**src/rtl/serial_motor_rx.sv**
```systemverilog
`timescale 1ns/1ps
// serial_motor_rx: decodes framed serial motor commands (sync 1,0,1, data,
// optional even parity, stop 0) into per-channel enable/direction outputs.
// A loss-of-link watchdog forces every enable low when valid frames stop.
module serial_motor_rx #(
  parameter int CLKS_PER_BIT = 2,
  parameter int NUM_CH       = 2,
  parameter int PARITY_EN    = 1,
  parameter int TIMEOUT_CLKS = 1000
) (
  input  logic              Clk_In,
  input  logic              Reset_In,
  input  logic              Serial_In,
  output logic [NUM_CH-1:0] en,
  output logic [NUM_CH-1:0] dir,
  output logic              frame_valid,
  output logic              frame_error,
  output logic              link_timeout,
  output logic              busy
);

  localparam int DATA_W   = 2 * NUM_CH;
  localparam int HALF_BIT = (CLKS_PER_BIT - 1) / 2;
  localparam int CNT_W    = $clog2(CLKS_PER_BIT);
  localparam int IDX_MAX  = (DATA_W > 3) ? DATA_W : 3;
  localparam int IDX_W    = $clog2(IDX_MAX);
  localparam int WD_W     = $clog2(TIMEOUT_CLKS + 1);

  localparam logic [CNT_W-1:0] CNT_SAMPLE    = CNT_W'(HALF_BIT);
  localparam logic [CNT_W-1:0] CNT_LAST      = CNT_W'(CLKS_PER_BIT - 1);
  localparam logic [CNT_W-1:0] CNT_AFTER_RISE = CNT_W'(1);
  localparam logic [IDX_W-1:0] IDX_SYNC_MID  = IDX_W'(1);
  localparam logic [IDX_W-1:0] IDX_SYNC_LAST = IDX_W'(2);
  localparam logic [IDX_W-1:0] IDX_DATA_LAST = IDX_W'(DATA_W - 1);
  localparam logic [WD_W-1:0]  WD_LIMIT      = WD_W'(TIMEOUT_CLKS);

  typedef enum logic [2:0] {IDLE, SYNC, DATA, PARITY, STOP} state_t;

  state_t              r_state;
  state_t              w_nextState;
  logic                r_sMeta;
  logic                r_sSync;
  logic                r_sPrev;
  logic [CNT_W-1:0]    r_bitCnt;
  logic [IDX_W-1:0]    r_bitIdx;
  logic [DATA_W-1:0]   r_shift;
  logic                r_parityBit;
  logic [NUM_CH-1:0]   r_en;
  logic [NUM_CH-1:0]   r_dir;
  logic                r_frameValid;
  logic                r_frameError;
  logic                r_linkTimeout;
  logic [WD_W-1:0]     r_wdCnt;

  logic                w_rise;
  logic                w_sample;
  logic                w_bitEnd;
  logic                w_syncExpect;
  logic                w_parityOk;
  logic                w_startFrame;
  logic                w_shiftEn;
  logic                w_parityLd;
  logic                w_goodFrame;
  logic                w_badFrame;
  logic [WD_W-1:0]     w_wdNext;
  logic                w_wdExpired;
  logic [NUM_CH-1:0]   w_frameEn;
  logic [NUM_CH-1:0]   w_frameDir;

  assign w_rise       = r_sSync & ~r_sPrev;
  assign w_sample     = (r_bitCnt == CNT_SAMPLE);
  assign w_bitEnd     = (r_bitCnt == CNT_LAST);
  assign w_syncExpect = (r_bitIdx != IDX_SYNC_MID);
  assign w_parityOk   = (PARITY_EN == 0) || ((^r_shift) == r_parityBit);

  // Two-flop synchroniser plus a delayed copy for rising-edge detection
  always_ff @(posedge Clk_In or posedge Reset_In) begin
    if (Reset_In) begin
      r_sMeta <= 1'b0;
      r_sSync <= 1'b0;
      r_sPrev <= 1'b0;
    end else begin
      r_sMeta <= Serial_In;
      r_sSync <= r_sMeta;
      r_sPrev <= r_sSync;
    end
  end

  // FSM state register
  always_ff @(posedge Clk_In or posedge Reset_In) begin
    if (Reset_In) r_state <= IDLE;
    else          r_state <= w_nextState;
  end

  // Next-state decode and per-sample actions; the rise cycle counts as bit 0, count 0
  always_comb begin
    w_nextState  = r_state;
    w_startFrame = 1'b0;
    w_shiftEn    = 1'b0;
    w_parityLd   = 1'b0;
    w_goodFrame  = 1'b0;
    w_badFrame   = 1'b0;
    unique case (r_state)
      IDLE: begin
        if (w_rise) begin
          w_nextState  = SYNC;
          w_startFrame = 1'b1;
        end
      end
      SYNC: begin
        if (w_sample && (r_sSync != w_syncExpect)) w_nextState = IDLE;
        else if (w_bitEnd && (r_bitIdx == IDX_SYNC_LAST)) w_nextState = DATA;
      end
      DATA: begin
        w_shiftEn = w_sample;
        if (w_bitEnd && (r_bitIdx == IDX_DATA_LAST))
          w_nextState = (PARITY_EN != 0) ? PARITY : STOP;
      end
      PARITY: begin
        w_parityLd = w_sample;
        if (w_bitEnd) w_nextState = STOP;
      end
      STOP: begin
        if (w_sample) begin
          w_nextState = IDLE;
          if (!r_sSync && w_parityOk) w_goodFrame = 1'b1;
          else                        w_badFrame  = 1'b1;
        end
      end
      default: w_nextState = IDLE;
    endcase
  end

  // Bit-period counter and bit index within the current field
  always_ff @(posedge Clk_In or posedge Reset_In) begin
    if (Reset_In) begin
      r_bitCnt <= '0;
      r_bitIdx <= '0;
    end else if (w_startFrame) begin
      r_bitCnt <= CNT_AFTER_RISE;
      r_bitIdx <= '0;
    end else if (w_nextState == IDLE) begin
      r_bitCnt <= '0;
      r_bitIdx <= '0;
    end else if (w_bitEnd) begin
      r_bitCnt <= '0;
      r_bitIdx <= (w_nextState != r_state) ? '0 : r_bitIdx + 1'b1;
    end else begin
      r_bitCnt <= r_bitCnt + 1'b1;
    end
  end

  // Data shift register (first bit ends up at the MSB) and stored parity sample
  always_ff @(posedge Clk_In or posedge Reset_In) begin
    if (Reset_In) begin
      r_shift     <= '0;
      r_parityBit <= 1'b0;
    end else begin
      if (w_shiftEn)  r_shift     <= {r_shift[DATA_W-2:0], r_sSync};
      if (w_parityLd) r_parityBit <= r_sSync;
    end
  end

  // Unpack the data field: channel c owns bits {en,dir} at [2c+1:2c]
  always_comb begin
    w_frameEn  = '0;
    w_frameDir = '0;
    for (int c = 0; c < NUM_CH; c++) begin
      w_frameEn[c]  = r_shift[2*c+1];
      w_frameDir[c] = r_shift[2*c];
    end
  end

  // Saturating watchdog; a good frame on the expiry cycle takes priority
  always_comb begin
    w_wdNext = r_wdCnt;
    if (w_goodFrame)             w_wdNext = '0;
    else if (r_wdCnt != WD_LIMIT) w_wdNext = r_wdCnt + 1'b1;
    w_wdExpired = (w_wdNext == WD_LIMIT);
  end

  // Registered outputs: enables/directions move only on a good frame or expiry
  always_ff @(posedge Clk_In or posedge Reset_In) begin
    if (Reset_In) begin
      r_en          <= '0;
      r_dir         <= '0;
      r_frameValid  <= 1'b0;
      r_frameError  <= 1'b0;
      r_linkTimeout <= 1'b0;
      r_wdCnt       <= '0;
    end else begin
      r_frameValid  <= w_goodFrame;
      r_frameError  <= w_badFrame;
      r_wdCnt       <= w_wdNext;
      r_linkTimeout <= w_wdExpired;
      if (w_goodFrame) begin
        r_en  <= w_frameEn;
        r_dir <= w_frameDir;
      end else if (w_wdExpired) begin
        r_en  <= '0;
      end
    end
  end

  assign en           = r_en;
  assign dir          = r_dir;
  assign frame_valid  = r_frameValid;
  assign frame_error  = r_frameError;
  assign link_timeout = r_linkTimeout;
  assign busy         = (r_state != IDLE);

endmodule

```
**config.mk**
```make
export PLATFORM = asap7
export DESIGN_NAME = serial_motor_rx
export DESIGN_NICKNAME = d
export VERILOG_FILES = /design/src/rtl/serial_motor_rx.sv
export SDC_FILE = /design/constraint.sdc
export NUM_CORES = 1
export LEC_CHECK = 0
export BUFFER_PORTS_ARGS = -buffer_cell BUFx3_ASAP7_75t_R
export CORE_MARGIN = 1
export CORE_UTILIZATION = 35
export CORNER = WC
export CTS_BUF_LIST = BUFx8_ASAP7_75t_R
export CTS_CLUSTER_SIZE = 40
export DETAILED_ROUTE_END_ITERATION = 7
export PLACE_DENSITY = 0.53
export RECOVER_POWER = 25
export SYNTH_ARGS = -nofsm -noshare
export SYNTH_HDL_FRONTEND = slang
export SYNTH_SLANG_ARGS = --single-unit
```
**constraint.sdc**
```tcl
# times in ps, capacitances in fF
create_clock -name Clk_In -period 430 [get_ports Clk_In]
set_clock_uncertainty 15 [all_clocks]
set_input_delay 86 -clock Clk_In [delete_from_list [all_inputs] [get_ports Clk_In]]
set_output_delay 86 -clock Clk_In [all_outputs]
set_load 5 [all_outputs]
```
**asap7_excerpts/config.mk**
```make
# From asap7/config.mk (excerpt)
# A value set with ?= is a default, which the design's own settings replace.
export DONT_USE_CELLS          = *x1p*_ASAP7* *xp*_ASAP7*
export DONT_USE_CELLS          += SDF* ICG*
export MIN_ROUTING_LAYER       ?= M2
export MIN_CLK_ROUTING_LAYER   ?= M4
export MAX_ROUTING_LAYER       ?= M7
```
**asap7_excerpts/tech.lef**
```lef
# From asap7/lef/asap7_tech_1x_201209.lef (excerpt)
LAYER M2
  TYPE ROUTING ;
  DIRECTION HORIZONTAL ;
  WIDTH 0.018 ;
  PITCH 0.045 0.036 ;
END M2
LAYER M3
  TYPE ROUTING ;
  DIRECTION VERTICAL ;
  PITCH 0.036 ;
  WIDTH 0.018 ;
END M3
LAYER M4
  TYPE ROUTING ;
  DIRECTION HORIZONTAL ;
  PITCH 0.048 ;
  WIDTH 0.024 ;
END M4
LAYER M5
  TYPE ROUTING ;
  DIRECTION VERTICAL ;
  PITCH 0.048 ;
  WIDTH 0.024 ;
END M5
LAYER M6
  TYPE ROUTING ;
  DIRECTION HORIZONTAL ;
  PITCH 0.064 ;
  WIDTH 0.032 ;
END M6
LAYER M7
  TYPE ROUTING ;
  DIRECTION VERTICAL ;
  PITCH 0.064 ;
  WIDTH 0.032 ;
  TYPE ROUTING ;
  DIRECTION VERTICAL ;
END M7
# From asap7/lef/asap7sc7p5t_28_R_1x_220121a.lef (excerpt)
SITE asap7sc7p5t
  CLASS CORE ;
  SIZE 0.054 BY 0.270 ;
END asap7sc7p5t
```
**asap7_excerpts/setRC.tcl**
```tcl
# From asap7/setRC.tcl (excerpt)
# kohm/um and fF/um, for estimates until the routed wires are extracted.
set_layer_rc -layer M2 -resistance 4.62311E-02 -capacitance 1.84542E-01
set_layer_rc -layer M3 -resistance 3.63251E-02 -capacitance 1.53955E-01
set_layer_rc -layer M4 -resistance 2.03083E-02 -capacitance 1.89434E-01
set_layer_rc -layer M5 -resistance 1.93005E-02 -capacitance 1.71593E-01
set_layer_rc -layer M6 -resistance 1.18619E-02 -capacitance 1.76146E-01
set_layer_rc -layer M7 -resistance 1.25311E-02 -capacitance 1.47030E-01
set_wire_rc -signal -resistance 3.23151E-02 -capacitance 1.73323E-01
set_wire_rc -clock -resistance 5.13971E-02 -capacitance 1.44549E-01
```
**asap7_excerpts/cells.lib**
```liberty
/* An excerpt, not the whole library; the values are those that the flow read. It holds, for a
   selection of cell families, the type with the most instances after synthesis (run 1). Some cells
   of the worst setup path after synthesis (run 1) are included. Some of that path's arcs have their
   delay table, with only the index points near the path's slews and loads. Where several tables fit
   an arc's edges, the slowest sets its delay; tables that set no delay on this path are left out.
   Further tables are examples, with their first few index points only. All files have the units and
   conditions of the first. Everything else is left out. */
/* asap7/lib/NLDM/asap7sc7p5t_INVBUF_RVT_SS_nldm_220122.lib.gz */
library (asap7sc7p5t_INVBUF_RVT_SS_nldm_211120) {
  delay_model : table_lookup;
  capacitive_load_unit (1,ff);
  leakage_power_unit : "1pW";
  time_unit : "1ps";
  voltage_unit : "1V";
  nom_temperature : 100;
  nom_voltage : 0.63;
  operating_conditions (PVT_0P63V_100C) {
    process : 1;
    temperature : 100;
    voltage : 0.63;
  }
  cell (INVx1_ASAP7_75t_R) {
    area : 0.04374;
    leakage_power () {
      value : 707.158;
    }
    pin (Y) {
      direction : output;
      function : "!A";
      max_capacitance : 46.08;
    }
    pin (A) {
      direction : input;
      capacitance : 0.578766;
      rise_capacitance : 0.578766;
      fall_capacitance : 0.578112;
    }
  }
}
/* asap7/lib/NLDM/asap7sc7p5t_SEQ_RVT_SS_nldm_220123.lib */
library (asap7sc7p5t_SEQ_RVT_SS_nldm_220123) {
  lu_table_template (delay_template_7x7) {
    variable_1 : input_net_transition;
    variable_2 : total_output_net_capacitance;
  }
  power_lut_template (passive_power_template_7x1) {
    variable_1 : input_transition_time;
  }
  cell (DFFASRHQNx1_ASAP7_75t_R) {
    area : 0.37908;
    leakage_power () {
      value : 4004.39;
    }
    pin (QN) {
      direction : output;
      function : "IQN";
      max_capacitance : 46.08;
      timing () {
        related_pin : "CLK";
        timing_sense : non_unate;
        timing_type : rising_edge;
        cell_fall (delay_template_7x7) {
          index_1 ("5, 10");
          index_2 ("1.44, 2.88, 5.76");
          values ( \
            "89.6984, 103.894, 124.444", \
            "91.5516, 105.75, 126.286" \
          );
        }
      }
    }
    pin (CLK) {
      direction : input;
      capacitance : 0.433982;
      rise_capacitance : 0.433982;
      fall_capacitance : 0.433396;
      internal_power () {
        when : "(!D * !RESETN * !SETN * !QN)";
        rise_power (passive_power_template_7x1) {
          index_1 ("5, 10");
          values ( \
            "0.212268, 0.210696" \
          );
        }
      }
    }
    pin (D) {
      direction : input;
      capacitance : 0.527811;
      rise_capacitance : 0.527811;
      fall_capacitance : 0.521693;
    }
    pin (RESETN) {
      direction : input;
      capacitance : 0.704025;
      rise_capacitance : 0.704025;
      fall_capacitance : 0.701066;
    }
    pin (SETN) {
      direction : input;
      capacitance : 1.02641;
      rise_capacitance : 1.02641;
      fall_capacitance : 1.0259;
    }
    ff (IQN,IQNN) {
      clear : "!SETN";
      clocked_on : "CLK";
      next_state : "!D";
      preset : "!RESETN";
    }
  }
}
/* asap7/lib/NLDM/asap7sc7p5t_SIMPLE_RVT_SS_nldm_211120.lib.gz */
library (asap7sc7p5t_SIMPLE_RVT_SS_nldm_211120) {
  lu_table_template (delay_template_7x7_x1) {
    variable_1 : input_net_transition;
    variable_2 : total_output_net_capacitance;
  }
  cell (AND3x1_ASAP7_75t_R) {
    area : 0.08748;
    leakage_power () {
      value : 1507.8;
    }
    pin (Y) {
      direction : output;
      function : "(A * B * C)";
      max_capacitance : 46.08;
    }
    pin (A) {
      direction : input;
      capacitance : 0.548668;
      rise_capacitance : 0.547046;
      fall_capacitance : 0.548668;
    }
    pin (B) {
      direction : input;
      capacitance : 0.511133;
      rise_capacitance : 0.511133;
      fall_capacitance : 0.501984;
    }
    pin (C) {
      direction : input;
      capacitance : 0.510343;
      rise_capacitance : 0.510343;
      fall_capacitance : 0.499426;
    }
  }
  cell (AND5x2_ASAP7_75t_R) {
    area : 0.2916;
    pin (Y) {
      direction : output;
      function : "(A * B * C * D * E)";
      max_capacitance : 368.64;
      timing () {
        related_pin : "B";
        timing_sense : positive_unate;
        timing_type : combinational;
        cell_rise (delay_template_7x7_x1) {
          index_1 ("10, 20");
          index_2 ("5.76, 11.52");
          values ( \
            "68.1837, 88.8698", \
            "70.7819, 91.4716" \
          );
        }
      }
    }
    pin (A) {
      direction : input;
      capacitance : 0.930814;
      rise_capacitance : 0.92823;
      fall_capacitance : 0.930814;
    }
    pin (B) {
      direction : input;
      capacitance : 0.885103;
      rise_capacitance : 0.885103;
      fall_capacitance : 0.854227;
    }
    pin (C) {
      direction : input;
      capacitance : 0.912315;
      rise_capacitance : 0.912315;
      fall_capacitance : 0.880803;
    }
    pin (D) {
      direction : input;
      capacitance : 0.881985;
      rise_capacitance : 0.881985;
      fall_capacitance : 0.84316;
    }
    pin (E) {
      direction : input;
      capacitance : 0.86807;
      rise_capacitance : 0.86807;
      fall_capacitance : 0.830195;
    }
  }
  cell (OR3x2_ASAP7_75t_R) {
    area : 0.10206;
    pin (Y) {
      direction : output;
      function : "(A) + (B) + (C)";
      max_capacitance : 92.16;
      timing () {
        related_pin : "A";
        timing_sense : positive_unate;
        timing_type : combinational;
        cell_fall (delay_template_7x7_x1) {
          index_1 ("40, 80");
          index_2 ("2.88, 5.76, 11.52");
          values ( \
            "65.664, 75.7995, 92.5381", \
            "76.9385, 87.0434, 103.805" \
          );
        }
      }
      timing () {
        related_pin : "C";
        timing_sense : positive_unate;
        timing_type : combinational;
        cell_fall (delay_template_7x7_x1) {
          index_1 ("20, 40");
          index_2 ("1.44, 2.88, 5.76");
          values ( \
            "57.408, 63.8102, 73.986", \
            "61.0422, 67.4627, 77.6124" \
          );
        }
      }
    }
    pin (A) {
      direction : input;
      capacitance : 0.54974;
      rise_capacitance : 0.54974;
      fall_capacitance : 0.548778;
    }
    pin (B) {
      direction : input;
      capacitance : 0.50876;
      rise_capacitance : 0.501622;
      fall_capacitance : 0.50876;
    }
    pin (C) {
      direction : input;
      capacitance : 0.538296;
      rise_capacitance : 0.529822;
      fall_capacitance : 0.538296;
    }
  }
  cell (OR5x1_ASAP7_75t_R) {
    area : 0.11664;
    pin (Y) {
      direction : output;
      function : "(A) + (B) + (C) + (D) + (E)";
      max_capacitance : 46.08;
      timing () {
        related_pin : "E";
        timing_sense : positive_unate;
        timing_type : combinational;
        cell_fall (delay_template_7x7_x1) {
          index_1 ("20, 40, 80");
          index_2 ("0.72, 1.44");
          values ( \
            "73.7134, 80.7947", \
            "76.7967, 83.8743", \
            "81.9727, 89.0235" \
          );
        }
      }
    }
    pin (A) {
      direction : input;
      capacitance : 0.483058;
      rise_capacitance : 0.483058;
      fall_capacitance : 0.480976;
    }
    pin (B) {
      direction : input;
      capacitance : 0.434739;
      rise_capacitance : 0.428503;
      fall_capacitance : 0.434739;
    }
    pin (C) {
      direction : input;
      capacitance : 0.433194;
      rise_capacitance : 0.425076;
      fall_capacitance : 0.433194;
    }
    pin (D) {
      direction : input;
      capacitance : 0.434474;
      rise_capacitance : 0.424912;
      fall_capacitance : 0.434474;
    }
    pin (E) {
      direction : input;
      capacitance : 0.47167;
      rise_capacitance : 0.461119;
      fall_capacitance : 0.47167;
    }
  }
  cell (XOR2x2_ASAP7_75t_R) {
    area : 0.16038;
    pin (Y) {
      direction : output;
      function : "(A * !B) + (!A * B)";
      max_capacitance : 92.16;
      timing () {
        related_pin : "B";
        timing_sense : negative_unate;
        timing_type : combinational;
        when : "A";
        cell_rise (delay_template_7x7_x1) {
          index_1 ("20, 40, 80");
          index_2 ("1.44, 2.88");
          values ( \
            "53.2917, 59.2748", \
            "59.9333, 65.8999", \
            "69.838, 75.7896" \
          );
        }
      }
    }
    pin (A) {
      direction : input;
      capacitance : 0.847255;
      rise_capacitance : 0.783507;
      fall_capacitance : 0.847255;
    }
    pin (B) {
      direction : input;
      capacitance : 0.901156;
      rise_capacitance : 0.901156;
      fall_capacitance : 0.893152;
    }
  }
}
```
# Use of the excerpt's cells after synthesis (run 1)
# synth_cell_usage
cell_type,count,total_area_um2
DFFASRHQNx1,31,11.751
INVx1,25,1.094
AND3x1,14,1.225
XOR2x2,5,0.802
OR5x1,2,0.233
OR3x2,2,0.204
AND5x2,1,0.292
types not in the excerpt (18),80,8.209
all cells,160,23.809

# Worst setup path after synthesis (run 1), arc by arc
# Ideal clock, no wire load.
# synth_launch
kind,register to register
launch_clock_arrival_ps,0.0
# synth_path_arcs
cell_type,pins,edges,in_slew_ps,fanout,load_cap_fF,cell_delay_ps
DFFASRHQNx1,CLK -> QN,rise -> fall,0.0,5,3.54,106.8
OR3x2,A -> Y,fall -> fall,66.3,5,3.97,76.9
OR3x2,C -> Y,fall -> fall,36.8,6,3.66,69.6
OR5x1,E -> Y,fall -> fall,35.1,1,0.89,77.8
XOR2x2,B -> Y,fall -> rise,28.6,2,1.37,55.9
AND5x2,B -> Y,rise -> rise,19.6,3,2.24,58.0
# synth_capture
arrival_time_ps,445.0
t_required_ps,375.3
slack_ps,-69.7

==> results.sh, run 1 <==
export IMPL_ctsRootBufferMaster="BUFx8"
export IMPL_hp_start="Serial_In"
export IMPL_grt_max_degree=32
export IMPL_r2r_start="r_wdCnt[2]"
export IMPL_via_count=1644
export IMPL_r2r_end="link_timeout"
export IMPL_grt_use_total=0.0538
export IMPL_fp_dieH_um=10.2
export IMPL_grt_use_m2=0.119
export IMPL_holdWs_ps=5.37
export IMPL_yosys_warnings=1
export IMPL_drv_slew=32
export IMPL_status="complete, but fails checks"
export IMPL_start_kind="flip-flop"
export IMPL_maxCapViolations=0
export IMPL_place_hpwl_um=297
export IMPL_busiest_layer="M2"
export IMPL_whs_endpoint="r_sMeta"
export IMPL_reg2reg_depth=5
export IMPL_finalCritPeriodShare=1.03
export IMPL_p_seq_frac=0.382
export IMPL_synthCells=160
export IMPL_start_util=0.358
export IMPL_avgRoutedWirePerCell_um=1.38
export IMPL_clockPowerShare=0.474
export IMPL_path_cells="OR3x2, OR3x2, OR4x1, XOR2x2, AND5x2"
export IMPL_synth_top_cell_area_share=0.494
export IMPL_grt_pass1_wl_um=708
export IMPL_clock_latency_ps=67
export IMPL_combPwrFrac=0.144
export IMPL_gp_congestion=0.520
export IMPL_synth_seq_cells=31
export IMPL_rows=30
export IMPL_violations="slew limit, setup timing"
export IMPL_crit_path_max_fanout=3
export IMPL_route_detailed_drc=0
export IMPL_post_place_ws_ps=-18.5
export IMPL_overflow=0
export IMPL_switching_power_uw=37.8
export IMPL_ios=11
export IMPL_p_total_uw=124
export IMPL_worstSetupEndpointType="flip-flop"
export IMPL_tritoncts="built"
export IMPL_m3_usage=0.105
export IMPL_synth_cell_types=25
export IMPL_drtPass1Iterations=3
export IMPL_core_area_um2=66.5
export IMPL_yosys_area_top_type="DFFASRHQNx1"
export IMPL_synth_area_um2=23.8
export IMPL_drtIter0Drc=40
export IMPL_post_dp_cell_area_um2=29.6
export IMPL_path_class="flip-flop to flip-flop"
export IMPL_hold_violations=0
export IMPL_fin_setup_tns_ps=-34.2
export IMPL_dp_cells=281
export IMPL_synth_area_leaders="DFFASRHQNx1 49%, AND3x1 5.1%, INVx1 4.6%"
export IMPL_vdd_ir_drop_max_mv=1.23
export IMPL_layout_common_cells="32 x BUFx2, 31 x DFFASRHQNx1, 31 x TIEHIx1, 24 x INVx1, 14 x AND3x1"
export IMPL_dieArea_um2=105
export IMPL_instances_no_fill=295
export IMPL_clk_pin_slew_worst_paths_ps=22
export IMPL_slew_limit_headroom=-0.301
export IMPL_layout_commonest_cell="BUFx2"
export IMPL_crit_buf_inv=0
export IMPL_cts_sinks=31
export IMPL_critPathTopFamily="simple AND/OR/NAND/NOR gates"
export IMPL_crit_top_cell="OR3x2"
export IMPL_min_path_cells=1
export IMPL_area_growth_pct=30.9
export IMPL_cts_buffers=5
export IMPL_critPathMaxStageDelay_ps=93
export IMPL_fp_dieW_um=10.2
export IMPL_n_antenna_cell=0
export IMPL_fin_crit_ps=443
export IMPL_maxClockFrequency_mhz=2260
export IMPL_grt_pass1_vias=1605
export IMPL_yosysSeqAreaShare=0.494
export IMPL_via_per_inst=5.57
export IMPL_cpMaxStageDelayCell="DFFASRHQNx1"
export IMPL_power_switching_share=0.304
export IMPL_fill_cells=352
export IMPL_drive_gt1_frac=0.370
export IMPL_final_nets=237
export IMPL_cts_max_level=2
export IMPL_rsz0062_at_grt="true"
export IMPL_cp_arrival_ps=463
export IMPL_grt_use_m4=0.0192
export IMPL_synth_avg_cell_area_um2=0.149
export IMPL_port_buffers=10
export IMPL_regToRegSetupSlack_ps=-13
export IMPL_p_leak_nw=362
export IMPL_hp_class="primary input to flip-flop"
export IMPL_fin_util=0.469
export IMPL_layout_setup_ws_ps=-13.1
export IMPL_clockBufferDepth=2
export IMPL_setup_viol=3
export IMPL_powerDensity_mw_per_mm2=3990
export IMPL_required_ps=450
export IMPL_routed_wl_um=408
export IMPL_final_antenna_net_count=0
export IMPL_tightest_slew_ps=416
export IMPL_p_int_uw=86.1
export IMPL_post_route_cell_area_um2=31.2
[cell families (layout without fill, tap and decap cells)]
| family | count (synthesis) | in the layout | share of synthesized area |
|---|---|---|---|
| simple gates | 60 | 60 | 0.242 |
| buf+inv | 32 | 77 | 0.0674 |
| flops | 31 | 31 | 0.494 |
| compound gates | 26 | 26 | 0.127 |
| xor+xnor | 10 | 10 | 0.0674 |
| other cells | 1 | 31 | 0.00184 |
[power by group through the flow]
| stage | Sequential, mW | Clock (mW) | Combinational [mW] |
|---|---|---|---|
| after floorplan | 0.0481 | 0 | 0.0126 |
| after global placement | 0.0483 | 0 | 0.0172 |
| after detailed placement | 0.0483 | 0 | 0.0173 |
| after CTS | 0.0474 | 0.0607 | 0.0174 |
| after global routing | 0.0476 | 0.0626 | 0.0189 |
| final | 0.0474 | 0.0589 | 0.0179 |
[flip-flops by register name, indices dropped and copies added (netlist names)]
name	cells
r_wdCnt	10
r_shift	4
r_state	3
dir	2
en	2
r_bitIdx	2
frame_error	1
frame_valid	1
link_timeout	1
r_bitCnt	1
r_parityBit	1
r_sMeta	1
r_sPrev	1
r_sSync	1
[cell usage after synthesis (all sizes together)]
cell type	number
DFFASRHQN	31
AO221	1
XNOR2	5
AOI211	3
AND3	14
OR5	2
XOR2	5
NAND2	10
AND5	1
NAND3	1
OA21	9
AND4	5
AO22	1
OAI21	5
AOI22	1
TIEHI	1
BUF	7
NOR2	5
INV	25
AOI21	2
OR4	6
AO21	4
OR3	5
AND2	11
[cell type report]
cell class / instances / area, um2 / area share
sequential: 31 / 11.8 / 0.377
multi-input combinational: 96 / 10.5 / 0.338
timing repair buffer: 44 / 3.56 / 0.114
tap: 60 / 1.75 / 0.0561
tie: 31 / 1.36 / 0.0435
inverter: 25 / 1.11 / 0.0355
clock buffer: 5 / 0.875 / 0.0281
clock inverter: 3 / 0.233 / 0.00748
[worst reg2reg max path, stage delays in order, from the launching register on]
cell         delay (ps)
DFFASRHQNx1          93
OR3x2                60
OR3x2                58
OR4x1                65
XOR2x2               58
AND5x2               63
[per-layer routing]
layer | share of wire | wire length [um]
M7 | 0 | 0
M6 | 0 | 0
M5 | 0.022 | 9
M4 | 0.059 | 24
M3 | 0.51 | 208
M2 | 0.40 | 165
[worst max-delay path by stage]
stage	end	from	depth (start not counted)
2_1_floorplan	link_timeout	r_wdCnt[0]	5
3_3_place_gp	link_timeout	r_wdCnt[0]	5
3_5_place_dp	link_timeout	r_wdCnt[0]	5
4_1_cts	link_timeout	r_wdCnt[2]	5
5_1_grt	link_timeout	r_wdCnt[1]	5
6_report	link_timeout	r_wdCnt[2]	5
[repair_timing]
| action | 4_1_cts | 5_1_grt |
|---|---|---|
| hold buffers | 0 | 0 |
| resized for setup | 1 | 1 |
| setup endpoints to repair | 7 | 9 |
| pin swaps | 6 | 2 |
| setup buffers | 2 | 4 |
No activity file was read; power rests on OpenSTA's default activity.
==> run 2, diff against run 1 <==
CORE_MARGIN = 2   (was 1)
==> run 2 against run 1 <==
The flow still finishes with violations (slew limit, setup timing). Combinational power hardly changed. Flip-flop and latch count stayed put. Sequential share of layout area is 0.11 points lower.
==> results.sh, run 2 (same netlist as run 1, synthesis figures left out) <==
export IMPL_port_buffers=10
export IMPL_n_antenna_cell=0
export IMPL_layout_commonest_cell="BUFx2"
export IMPL_clockPowerShare=0.503
export IMPL_gp_congestion=0.533
export IMPL_start_kind="flip-flop"
export IMPL_slew_limit_headroom=-0.282
export IMPL_path_class="flip-flop to flip-flop"
export IMPL_fin_crit_ps=446
export IMPL_maxClockFrequency_mhz=2240
export IMPL_post_route_cell_area_um2=31.3
export IMPL_grt_max_degree=32
export IMPL_clk_pin_slew_worst_paths_ps=20
export IMPL_grt_pass1_wl_um=674
export IMPL_core_area_um2=63.8
export IMPL_p_int_uw=96.3
export IMPL_p_seq_frac=0.360
export IMPL_cts_max_level=2
export IMPL_area_growth_pct=31.3
export IMPL_layout_common_cells="34 x BUFx2, 31 x DFFASRHQNx1, 31 x TIEHIx1, 26 x INVx1, 14 x AND3x1"
export IMPL_required_ps=448
export IMPL_drv_slew=32
export IMPL_final_antenna_net_count=0
export IMPL_cpMaxStageDelayCell="DFFASRHQNx1"
export IMPL_crit_cells=5
export IMPL_clockBufferDepth=2
export IMPL_post_dp_cell_area_um2=29.4
export IMPL_hold_violations=0
export IMPL_layout_setup_ws_ps=-16.1
export IMPL_ios=11
export IMPL_reg2reg_depth=5
export IMPL_reg_largest_list="r_wdCnt x10, r_shift x4, r_state x3"
export IMPL_setup_viol=3
export IMPL_top_register="r_wdCnt"
export IMPL_vdd_ir_drop_max_mv=1.60
export IMPL_maxCapViolations=0
export IMPL_ctsRootBufferMaster="BUFx8"
export IMPL_rsz0062_at_grt="true"
export IMPL_grt_pass1_vias=1512
export IMPL_routed_wl_um=405
export IMPL_instances_no_fill=294
export IMPL_cts_resized=0
export IMPL_cts_sinks=31
export IMPL_final_nets=238
export IMPL_grt_use_total=0.0338
export IMPL_start_util=0.373
export IMPL_finalCritPeriodShare=1.04
export IMPL_via_per_inst=5.43
export IMPL_path_cells="OR3x2, OR3x2, OR5x1, XOR2x2, AND5x2"
export IMPL_cp_arrival_ps=464
export IMPL_place_hpwl_um=305
export IMPL_switching_power_uw=34.6
export IMPL_drtIter0Drc=37
export IMPL_drive_gt1_frac=0.364
export IMPL_status="complete, but fails checks"
export IMPL_violations="slew limit, setup timing"
export IMPL_hp_class="primary input to flip-flop"
export IMPL_fp_dieW_um=12.2
export IMPL_p_leak_nw=364
export IMPL_largest_reg_flops=10
export IMPL_drtPass1Iterations=2
export IMPL_min_path_cells=1
export IMPL_tritoncts="built"
export IMPL_combPwrFrac=0.137
export IMPL_crit_buf_inv=0
export IMPL_rows=29
export IMPL_crit_path_max_fanout=3
export IMPL_dp_cells=278
export IMPL_cts_buffers=5
export IMPL_post_place_ws_ps=-16.1
export IMPL_via_count=1596
export IMPL_route_detailed_drc=0
export IMPL_clock_latency_ps=65
export IMPL_overflow=0
export IMPL_dieArea_um2=150
export IMPL_fill_cells=333
export IMPL_tightest_slew_ps=410
export IMPL_powerDensity_mw_per_mm2=4200
export IMPL_critPathTopFamily="simple AND/OR/NAND/NOR gates"
export IMPL_crit_top_cell="OR3x2"
export IMPL_p_total_uw=131
export IMPL_power_switching_share=0.264
export IMPL_worstSetupEndpointType="flip-flop"
export IMPL_avgRoutedWirePerCell_um=1.38
export IMPL_fp_dieH_um=12.2
export IMPL_regToRegSetupSlack_ps=-16
export IMPL_critPathMaxStageDelay_ps=92
export IMPL_holdWs_ps=6.57
-- run 2: final timing paths --
check / to / startpoint
worst max-delay path: link_timeout / r_wdCnt[0]
worst min-delay path: r_sMeta / Serial_In
worst max register to register: link_timeout / r_wdCnt[0]
worst min register to register: r_sSync / r_sMeta
max in group asynchronous: r_shift[2] / Reset_In
min in group asynchronous: r_sMeta / Reset_In
-- run 2: cell type report --
type / count / area, um2 / share of cell area
repair buffers: 45 / 3.56 / 0.114
tie cells: 31 / 1.36 / 0.0434
flip-flops and latches: 31 / 11.8 / 0.376
clock inverters: 1 / 0.0437 / 0.00140
well taps: 58 / 1.69 / 0.0541
clock buffers: 7 / 1.22 / 0.0392
multi-input cells: 96 / 10.5 / 0.337
inverters: 25 / 1.09 / 0.0350
-- run 2: timing repair --
item | 4_1_cts | 5_1_grt
cloned | 0 | 0
setup buffers | 0 | 8
endpoints found under the setup margin | 3 | 11
hold buffers | 0 | 0
pin swaps | 1 | 2
-- run 2: per-stage QoR --
| stage | TNS [ps] | utilization |
|---|---|---|
| after floorplan | -347 | - |
| after global placement | -30.0 | 0.460 |
| after detailed placement | -44.6 | 0.460 |
| after CTS | -44.6 | 0.480 |
| after global routing | -70.2 | 0.490 |
| final | -43.8 | 0.490 |
-- run 2: layer usage --
layer	global-route usage	up-vias	wire (um)	part of all wire
M3	0.0667	61	197	0.49
M5	0.00736	0	4	0.0099
M1	-	648	-	-
M7	0	-	0	0
M4	0.0146	9	30	0.074
M6	0	0	0	0
M2	0.0755	878	172	0.42
-- run 2: worst reg2reg max path, stage by stage (launching register included) --
cell and delay [ps]:
DFFASRHQNx1 92, OR3x2 60, OR3x2 56, OR5x1 76
XOR2x2 56, AND5x2 59
-- run 2: power by group through the flow --
stage                     Clock [mW]  Combinational, mW  Sequential (mW)
after floorplan                    0             0.0126           0.0481
after global placement             0             0.0159           0.0486
after detailed placement           0             0.0161           0.0487
after CTS                     0.0671             0.0161           0.0477
after global routing          0.0693             0.0190           0.0475
final                         0.0660             0.0180           0.0473
==> run 3, diff against run 2 <==
CELL_PAD_IN_SITES_DETAIL_PLACEMENT = 2   (was default)
CELL_PAD_IN_SITES_GLOBAL_PLACEMENT = 2   (was default)
PLACE_DENSITY = 0.7   (was 0.53)
==> run 3 against run 2 <==
The run still ends with slew limit, setup timing unresolved. Worst setup slack improved by 2.2 ps. Sequential power barely moved. Non-clock buffer count fell by 6. Critical path depth did not move. Critical endpoint unchanged. Sequential share of layout area rose by 0.79 points. Largest cell class unchanged.
==> results.sh, run 3 (same netlist as run 1, synthesis figures left out) <==
export IMPL_post_route_cell_area_um2=30.6
export IMPL_start_kind="flip-flop"
export IMPL_clock_latency_ps=65
export IMPL_hp_class="primary input to flip-flop"
export IMPL_fin_crit_ps=444
export IMPL_top_layer_used="M5"
export IMPL_final_nets=232
export IMPL_via_count=1596
export IMPL_fp_dieH_um=12.2
export IMPL_drv_slew=32
export IMPL_cts_buffers=5
export IMPL_overflow=0
export IMPL_maxClockFrequency_mhz=2250
export IMPL_path_class="flip-flop to flip-flop"
export IMPL_ctsRootBufferMaster="BUFx8"
export IMPL_n_antenna_cell=0
export IMPL_drtPass1Iterations=2
export IMPL_port_buffers=10
export IMPL_reg2reg_depth=5
export IMPL_place_hpwl_um=374
export IMPL_min_path_cells=1
export IMPL_routed_wl_um=484
export IMPL_tritoncts="built"
export IMPL_drive_gt1_frac=0.352
export IMPL_area_growth_pct=28.6
export IMPL_dieArea_um2=150
export IMPL_finalCritPeriodShare=1.03
export IMPL_rows=29
export IMPL_violations="slew limit, setup timing"
export IMPL_rsz0062_at_grt="true"
export IMPL_top_register="r_wdCnt"
export IMPL_cts_sinks=31
export IMPL_hold_buffers=0
export IMPL_clk_pin_slew_worst_paths_ps=21
export IMPL_powerDensity_mw_per_mm2=3950
export IMPL_maxCapViolations=0
export IMPL_slew_limit_headroom=-0.249
export IMPL_post_dp_cell_area_um2=29.2
export IMPL_core_area_um2=63.8
export IMPL_start_util=0.373
export IMPL_grt_pass1_vias=1637
export IMPL_layout_setup_ws_ps=-14.0
export IMPL_gp_congestion=0.569
export IMPL_route_detailed_drc=0
export IMPL_crit_path_max_fanout=3
export IMPL_drtIter0Drc=46
export IMPL_avgRoutedWirePerCell_um=1.68
export IMPL_final_antenna_net_count=0
export IMPL_grt_use_total=0.0415
export IMPL_grt_max_degree=32
export IMPL_tightest_slew_ps=400
export IMPL_required_ps=449
export IMPL_hold_violations=0
export IMPL_holdWs_ps=7.02
export IMPL_cp_arrival_ps=463
export IMPL_wl_m2_um=194
export IMPL_wl_m4_um=17
export IMPL_vdd_ir_drop_max_mv=1.67
export IMPL_reg_largest_list="r_wdCnt x10, r_shift x4, r_state x3"
export IMPL_layout_common_cells="31 x DFFASRHQNx1, 31 x TIEHIx1, 27 x BUFx2, 25 x INVx1, 14 x AND3x1"
export IMPL_grt_pass1_wl_um=805
export IMPL_clockBufferDepth=2
export IMPL_route_m3_wl_um=262
export IMPL_status="complete, but fails checks"
export IMPL_via_per_inst=5.54
export IMPL_fp_dieW_um=12.2
export IMPL_p_leak_nw=352
export IMPL_largest_reg_flops=10
export IMPL_ios=11
export IMPL_regToRegSetupSlack_ps=-14
export IMPL_fin_setup_tns_ps=-36.1
export IMPL_cts_max_level=2
export IMPL_worstSetupEndpointType="flip-flop"
export IMPL_setup_viol=3
## run 3: cell count changes in the layout (fill, tap and decap cells not counted), sizes merged
cell	delta
BUF	-8
INV	+2
## run 3: layout make-up
class / instances / area, um2
Clock buffer: 5 / 0.875
Clock inverter: 3 / 0.175
Fill cell: 428 / 33.2
Inverter: 25 / 1.09
Multi-Input combinational cell: 96 / 10.5
Sequential cell: 31 / 11.8
Tap cell: 58 / 1.69
Tie cell: 31 / 1.36
Timing Repair Buffer: 39 / 3.13
## run 3: routing by layer
metal / global-route usage / vias up
M5: 0.0139 / 0
M1: - / 637
M2: 0.0869 / 907
M4: 0.0119 / 12
M7: 0 / -
M6: 0 / 0
M3: 0.0877 / 40
## run 3: final timing paths
| path | from | end |
|---|---|---|
| min | Serial_In | r_sMeta |
| max reg2reg | r_wdCnt[0] | link_timeout |
| max | r_wdCnt[0] | link_timeout |
| min in group asynchronous | Reset_In | r_bitIdx[0] |
| max in group asynchronous | Reset_In | r_state[2] |
| min reg2reg | r_sMeta | r_sSync |
## run 3: report_power, final
group | leakage [nW] | switching [mW] | internal [mW]
logic | 271 | 0.00970 | 0.00727
clock network | 18.6 | 0.0242 | 0.0322
registers | 62.6 | 0.00225 | 0.0450
## run 3: stage by stage
step                      worst slack (ps)  power, mW  instances   util
after floorplan                      -63.0     0.0607        190      -
after global placement               -12.7     0.0647        274  0.457
after detailed placement             -21.6     0.0650        274  0.457
after CTS                            -13.7      0.122        283  0.474
after global routing                 -21.7      0.125        288  0.480
final                                -14.0      0.121        288  0.480
## run 3: what timing repair did
item	CTS	global route
setup endpoints to repair	8	15
resized for setup	0	0
pin swaps	5	5
setup buffers	1	5
## run 3: worst max-delay path: stages, from the launching register on
cell and delay, ps:
DFFASRHQNx1 94, OR3x2 59, OR3x2 57, OR4x1 65, XOR2x2 58, AND5x2 64
